## src/rtl/saturn_serial_tx.sv

```systemverilog
// saturn_serial_tx: 8N1 serial transmitter for the bus controller's debug
// character stream. Characters are queued ahead of a START/DATA/STOP shifter.
// Build option: define SATURN_SERIAL_TX_FIFO_EN for a 16-entry queue;
// otherwise the queue is a single holding register.
module saturn_serial_tx #(
  parameter int unsigned BAUD_DIV = 217
) (
  input  logic       i_clk,
  input  logic       i_reset,
  input  logic       i_clk_en,
  input  logic [7:0] i_char,
  input  logic       i_char_valid,
  output logic       o_ready,
  output logic       o_busy,
  output logic       o_overflow,
  output logic       o_tx
);

`ifdef SATURN_SERIAL_TX_FIFO_EN
  localparam int unsigned Depth = 16;
`else
  localparam int unsigned Depth = 1;
`endif
  localparam int unsigned CntW = $clog2(Depth) + 1;
  localparam logic [CntW-1:0] CntFull = CntW'(Depth);
  localparam logic [15:0] TimerLast = 16'(BAUD_DIV - 1);

  typedef enum logic [1:0] {StIdle, StStart, StData, StStop} state_e;

  state_e          state_q, state_d;
  logic [15:0]     timer_q, timer_d;
  logic [2:0]      bit_q, bit_d;
  logic [7:0]      shift_q, shift_d;
  logic [CntW-1:0] count_q;
  logic            overflow_q;
  logic            timer_last;
  logic            push, pop, full, drop;
  logic [7:0]      head;

  assign timer_last = (timer_q == TimerLast);

  // A pop happens whenever the shifter is ready for a new character.
  assign pop  = (count_q != '0) &&
                ((state_q == StIdle) || ((state_q == StStop) && timer_last));
  // Full only when no slot frees up on this edge.
  assign full = (count_q == CntFull) && !pop;
  assign push = i_clk_en && i_char_valid && !full;
  assign drop = i_clk_en && i_char_valid && full;

  assign o_ready    = !full;
  assign o_busy     = (state_q != StIdle) || (count_q != '0);
  assign o_overflow = overflow_q;

`ifdef SATURN_SERIAL_TX_FIFO_EN
  logic [7:0] mem_q [Depth];
  logic [3:0] wr_ptr_q, rd_ptr_q;

  // Queue pointers; 4-bit pointers wrap modulo 16 by overflow.
  always_ff @(posedge i_clk or posedge i_reset) begin
    if (i_reset) begin
      wr_ptr_q <= '0;
      rd_ptr_q <= '0;
    end else begin
      if (push) wr_ptr_q <= wr_ptr_q + 4'd1;
      if (pop)  rd_ptr_q <= rd_ptr_q + 4'd1;
    end
  end

  // Queue storage; contents are don't-care while empty, so no reset.
  always_ff @(posedge i_clk) begin
    if (push) mem_q[wr_ptr_q] <= i_char;
  end

  assign head = mem_q[rd_ptr_q];
`else
  logic [7:0] hold_q;

  // Single holding register; a same-edge pop reads the old value.
  always_ff @(posedge i_clk) begin
    if (push) hold_q <= i_char;
  end

  assign head = hold_q;
`endif

  // Occupancy count and sticky overflow flag.
  always_ff @(posedge i_clk or posedge i_reset) begin
    if (i_reset) begin
      count_q    <= '0;
      overflow_q <= 1'b0;
    end else begin
      if (push && !pop)      count_q <= count_q + 1'b1;
      else if (pop && !push) count_q <= count_q - 1'b1;
      if (drop) overflow_q <= 1'b1;
    end
  end

  // Frame FSM state register.
  always_ff @(posedge i_clk or posedge i_reset) begin
    if (i_reset) begin
      state_q <= StIdle;
      timer_q <= '0;
      bit_q   <= '0;
      shift_q <= '0;
    end else begin
      state_q <= state_d;
      timer_q <= timer_d;
      bit_q   <= bit_d;
      shift_q <= shift_d;
    end
  end

  // Frame FSM next-state and serial output.
  always_comb begin
    state_d = state_q;
    timer_d = timer_q;
    bit_d   = bit_q;
    shift_d = shift_q;
    o_tx    = 1'b1;
    case (state_q)
      StIdle: begin
        timer_d = '0;
        bit_d   = '0;
        if (pop) begin
          shift_d = head;
          state_d = StStart;
        end
      end
      StStart: begin
        o_tx = 1'b0;
        if (timer_last) begin
          timer_d = '0;
          bit_d   = '0;
          state_d = StData;
        end else begin
          timer_d = timer_q + 16'd1;
        end
      end
      StData: begin
        o_tx = shift_q[0];
        if (timer_last) begin
          timer_d = '0;
          shift_d = shift_q >> 1;
          if (bit_q == 3'd7) begin
            state_d = StStop;
          end else begin
            bit_d = bit_q + 3'd1;
          end
        end else begin
          timer_d = timer_q + 16'd1;
        end
      end
      StStop: begin
        if (timer_last) begin
          timer_d = '0;
          // Back-to-back frames: go straight to the next start bit.
          if (pop) begin
            shift_d = head;
            state_d = StStart;
          end else begin
            state_d = StIdle;
          end
        end else begin
          timer_d = timer_q + 16'd1;
        end
      end
      default: state_d = StIdle;
    endcase
  end

endmodule

```

## config.mk

```make
export PLATFORM = ihp-sg13g2
export DESIGN_NAME = saturn_serial_tx
export DESIGN_NICKNAME = d
export VERILOG_FILES = /design/src/rtl/saturn_serial_tx.sv
export SDC_FILE = /design/constraint.sdc
export NUM_CORES = 1
export LEC_CHECK = 0
export BUFFER_PORTS_ARGS = -buffer_cell sg13g2_buf_2
export CAP_MARGIN = 20
export CELL_PAD_IN_SITES_DETAIL_PLACEMENT = 0
export CELL_PAD_IN_SITES_GLOBAL_PLACEMENT = 1
export CORE_ASPECT_RATIO = 0.6
export CORE_UTILIZATION = 52
export DETAILED_ROUTE_END_ITERATION = 6
export PLACE_DENSITY = 0.84
export SLEW_MARGIN = 20
export SYNTH_ARGS = -nofsm -noshare
export SYNTH_HDL_FRONTEND = slang
export SYNTH_SLANG_ARGS = --single-unit
export TNS_END_PERCENT = 100
```

## constraint.sdc

```tcl
create_clock -name i_clk -period 2 [get_ports i_clk]
set_clock_uncertainty 0.05 [all_clocks]
set_input_delay 0.2 -clock i_clk [delete_from_list [all_inputs] [get_ports i_clk]]
set_output_delay 0.2 -clock i_clk [all_outputs]
set_load 0.1 [all_outputs]
```

==> results by group <==
Status
  • Result of the run: completed

Yosys
  • Dominant cell type by area after synthesis: sg13g2_dfrbpq_1
  • Yosys Warn Count: 1
  • Share of Yosys cell area claimed by the top area cell type: 0.471
  • Register bit total from synthesis: 39
  • Register area share after synthesis: 0.471
  • Cell area after technology mapping: 4050 um^2
  • Post-Syn Instances: 247
  • Most area-consuming cells after synthesis: sg13g2_dfrbpq_1, sg13g2_mux2_1, sg13g2_a22oi_1, sg13g2_nand3_1, sg13g2_nand4_1
  • Count of distinct cell types in the synthesized netlist: 31
  • Post-synthesis area per instance: roughly 16 um^2

Detailed routing
  • WL final: ~7.4 mm
  • Initial DRT Pass Iterations: 4
  • Drt drc: 0
  • Count of nets left with antenna violations after detail routing: 0
  • Metal4 wire length: 101 um
  • Length of routed wiring on Metal2: between 3 and 4 mm
  • Vias per cell: roughly 6.7
  • Routed length on Metal3: 3.97 mm
  • Via count: 1927
  • Routed wire length per instance: about 26 um
  • DRT iter0 DRCs: 174

Power
  • Leakage: 198 nW
  • Post-route total power: 1.74 mW
  • Total power per unit cell area: between 300 and 400 nW/um^2
  • Worst IR Drop VDD: 5.78 mV

Clock tree
  • Number of buffers added by the clock tree synthesis step: 9
  • Deepest clock path buffer count: 2
  • Number of H-tree levels: 3
  • Clock insertion delay at the later pin of the skew report: 0.23 ns
  • Post CTS Setup Buffer Count: 0
  • CTS tree: done
  • Post-CTS clock slew at the launch and capture registers of the worst setup and hold paths: 0.05 ns
  • Clk sinks: 39
  • Resized Gates After CTS: 0
  • CTS Root Cell: sg13g2_buf_4
  • Hold Buf Count CTS: 0

Setup path
  • Path type of the worst setup path: reg -> out
  • Worst path top cell family by delay: simple AND/OR/NAND/NOR gates
  • Startpoint type of the worst setup path: flip-flop
  • Critical path, cell by cell: and4_1, and4_1, nand3_1, nand2_1, buf_2
  • Bufs and invs on worst path: 1
  • Arrival time at the worst endpoint: 1.31 ns
  • Delay of the slowest cell on the worst path: ~0.23 ns
  • Reg-to-reg setup timing slack: 0.51 ns
  • Required @ worst endpoint: 1.75 ns
  • Cell repeated most along the worst path: sg13g2_and4_1
  • Cell with the biggest individual delay on the critical path: sg13g2_dfrbpq_1
  • Critical path capture point type: output pin
  • Biggest fanout along the worst timing path: 5

Global route
  • Final global-route overflow total: 0
  • Total global-route track usage: 0.0724
  • Initial antenna violation count: 0
  • Wire length of the first global-routing pass: 12.6 mm
  • Routing layer with the top usage in global route: Metal2
  • Global-route Metal2 utilization: 0.146
  • Via count of the first global-routing pass: about 2100
  • Global Route Metal3 Usage: 0.143
  • Metal4 routing resource usage after global routing: 0
  • Maximum number of pins on one net before global-route repair: 9

STA
  • Sum Neg Setup Slack: 0 ns
  • Fmax: 641 MHz
  • Pins over their fanout limit: 0
  • Headroom to the max-slew limit: 0.789
  • Number of endpoints failing setup at the final stage: 0
  • Setup repair after global routing missed its margin: false
  • Hold violation count in the final report: 0
  • Final period util: 0.780
  • Min Tclk post-route: 1.56 ns
  • Final Max Tran Viols: 0
  • Transition at the pin with the smallest max-transition slack: ~0.53 ns
  • Setup slack of the critical path after layout: 0.439 ns

Cells and area
  • # nets final: 300
  • Fraction of final layout cells with drive strength greater than 1: 0.0976
  • Diodes inserted: 0
  • Synth-to-Final Area Change: 9.00%

Die
  • Core region area: 7280 um^2
  • Number of tapcells: 0
  • Initial core utilization: 0.557
  • Full die area: around 15000 um^2
  • Vertical die dimension: 103 um
  • Count of standard-cell rows: 17
  • Top-level I/O count: 16
  • Overall die width: 149 um

Placement
  • Final RePlAce weighted congestion: 0.475
  • Port Buffers: 15
  • HPWL after detailed placement: 5.59 mm
  • Post-Place Worst Slack: 0.531 ns

Job
  • Number of max-cap violations: 0

Worst hold path
  • Class of the tightest hold or removal check: in -> reg
==> stage by stage <==
stage	hold WS, ns	instance area (um^2)	instances	utilization
floorplan	0.232	4100	254	-
global placement	0.252	4280	277	0.588
detailed placement	0.259	4280	277	0.588
CTS	0.121	4420	287	0.607
global route	0.119	4420	287	0.607
finish	0.136	4420	287	0.607
==> logic make-up after synthesis <==
| logic type | Yosys count | share of synthesized area |
|---|---|---|
| AOI/OAI and AO/OA | 37 | 0.0930 |
| and+or+nand+nor | 124 | 0.292 |
| DFF | 39 | 0.471 |
| muxes | 14 | 0.0627 |
| buffers and inverters | 21 | 0.0394 |
| xor gates and xnor gates | 11 | 0.0394 |
| other | 1 | 0.00179 |
==> final timing paths <==
check                                 from         end  cells past startpoint
worst max-delay path            timer_q[3]     o_ready                      5
worst min-delay path             i_char[2]     head[2]                      3
worst max register to register  timer_q[3]  shift_q[3]                      4
worst min register to register  shift_q[1]  shift_q[1]                      1
max in group asynchronous          i_reset  shift_q[4]                      4
min in group asynchronous          i_reset    bit_q[1]                      2
==> state kept, by name (all words and copies together), names as in the netlist <==
register,cells
bit_q,3
count_q,1
head,8
o_overflow,1
shift_q,8
state_q,2
timer_q,16
==> synthesized netlist by cell type (all sizes together) <==
cell type / number
nor3: 4
and4: 3
tiehi: 1
nor2: 20
nor4: 4
mux2: 14
xor2: 7
nand2: 16
o21ai: 11
or4: 1
dfrbpq: 39
or3: 5
nand4: 15
or2: 9
a221oi: 1
a22oi: 18
and2: 6
and3: 3
nand3b: 1
nor2b: 13
a21o: 1
a21oi: 6
inv: 5
nand3: 21
nand2b: 3
xnor2: 4
buf: 16
==> routing by layer <==
metal	up-vias	part of all wire
Metal5	-	0
Metal3	28	0.54
Metal4	0	0.014
Metal2	910	0.45
Metal1	989	-
==> area by class of cell <==
type | instances | area, um^2
clock buffers | 9 | 131
fillers | 396 | 2860
tie cells | 8 | 58.1
repair buffers | 39 | 310
flip-flops and latches | 39 | 1910
clock inverters | 1 | 5.44
inverters | 5 | 27.2
multi-input cells | 186 | 1980
==> layout by cell type (no fill, tap or decap), drive strengths merged <==
cell type | Yosys | final
nand2b | 3 | 3
or3 | 5 | 5
nor2b | 13 | 13
xnor2 | 4 | 4
nor3 | 4 | 4
nand2 | 16 | 16
xor2 | 7 | 7
or2 | 9 | 9
tiehi | 1 | 8
inv | 5 | 6
buf | 16 | 48
nand3b | 1 | 1
mux2 | 14 | 14
o21ai | 11 | 11
a22oi | 18 | 18
a221oi | 1 | 1
a21oi | 6 | 6
a21o | 1 | 1
nand4 | 15 | 15
nand3 | 21 | 21
nor2 | 20 | 20
and4 | 3 | 3
and3 | 3 | 3
nor4 | 4 | 4
or4 | 1 | 1
and2 | 6 | 6
dfrbpq | 39 | 39
==> power breakdown <==
part	switching, mW	internal (mW)	total (mW)
sequential	0.0635	1.17	1.23
combinational	0.0757	0.0852	0.161
clock	0.180	0.166	0.346
total	0.319	1.42	1.74
==> worst reg2reg max path: stages (launching register included) <==
cell	delay, ns
sg13g2_dfrbpq_1	0.23
sg13g2_and4_1	0.21
sg13g2_nand4_1	0.16
sg13g2_o21ai_1	0.47
sg13g2_mux2_1	0.26
No activity file was read; power rests on OpenSTA's default activity.
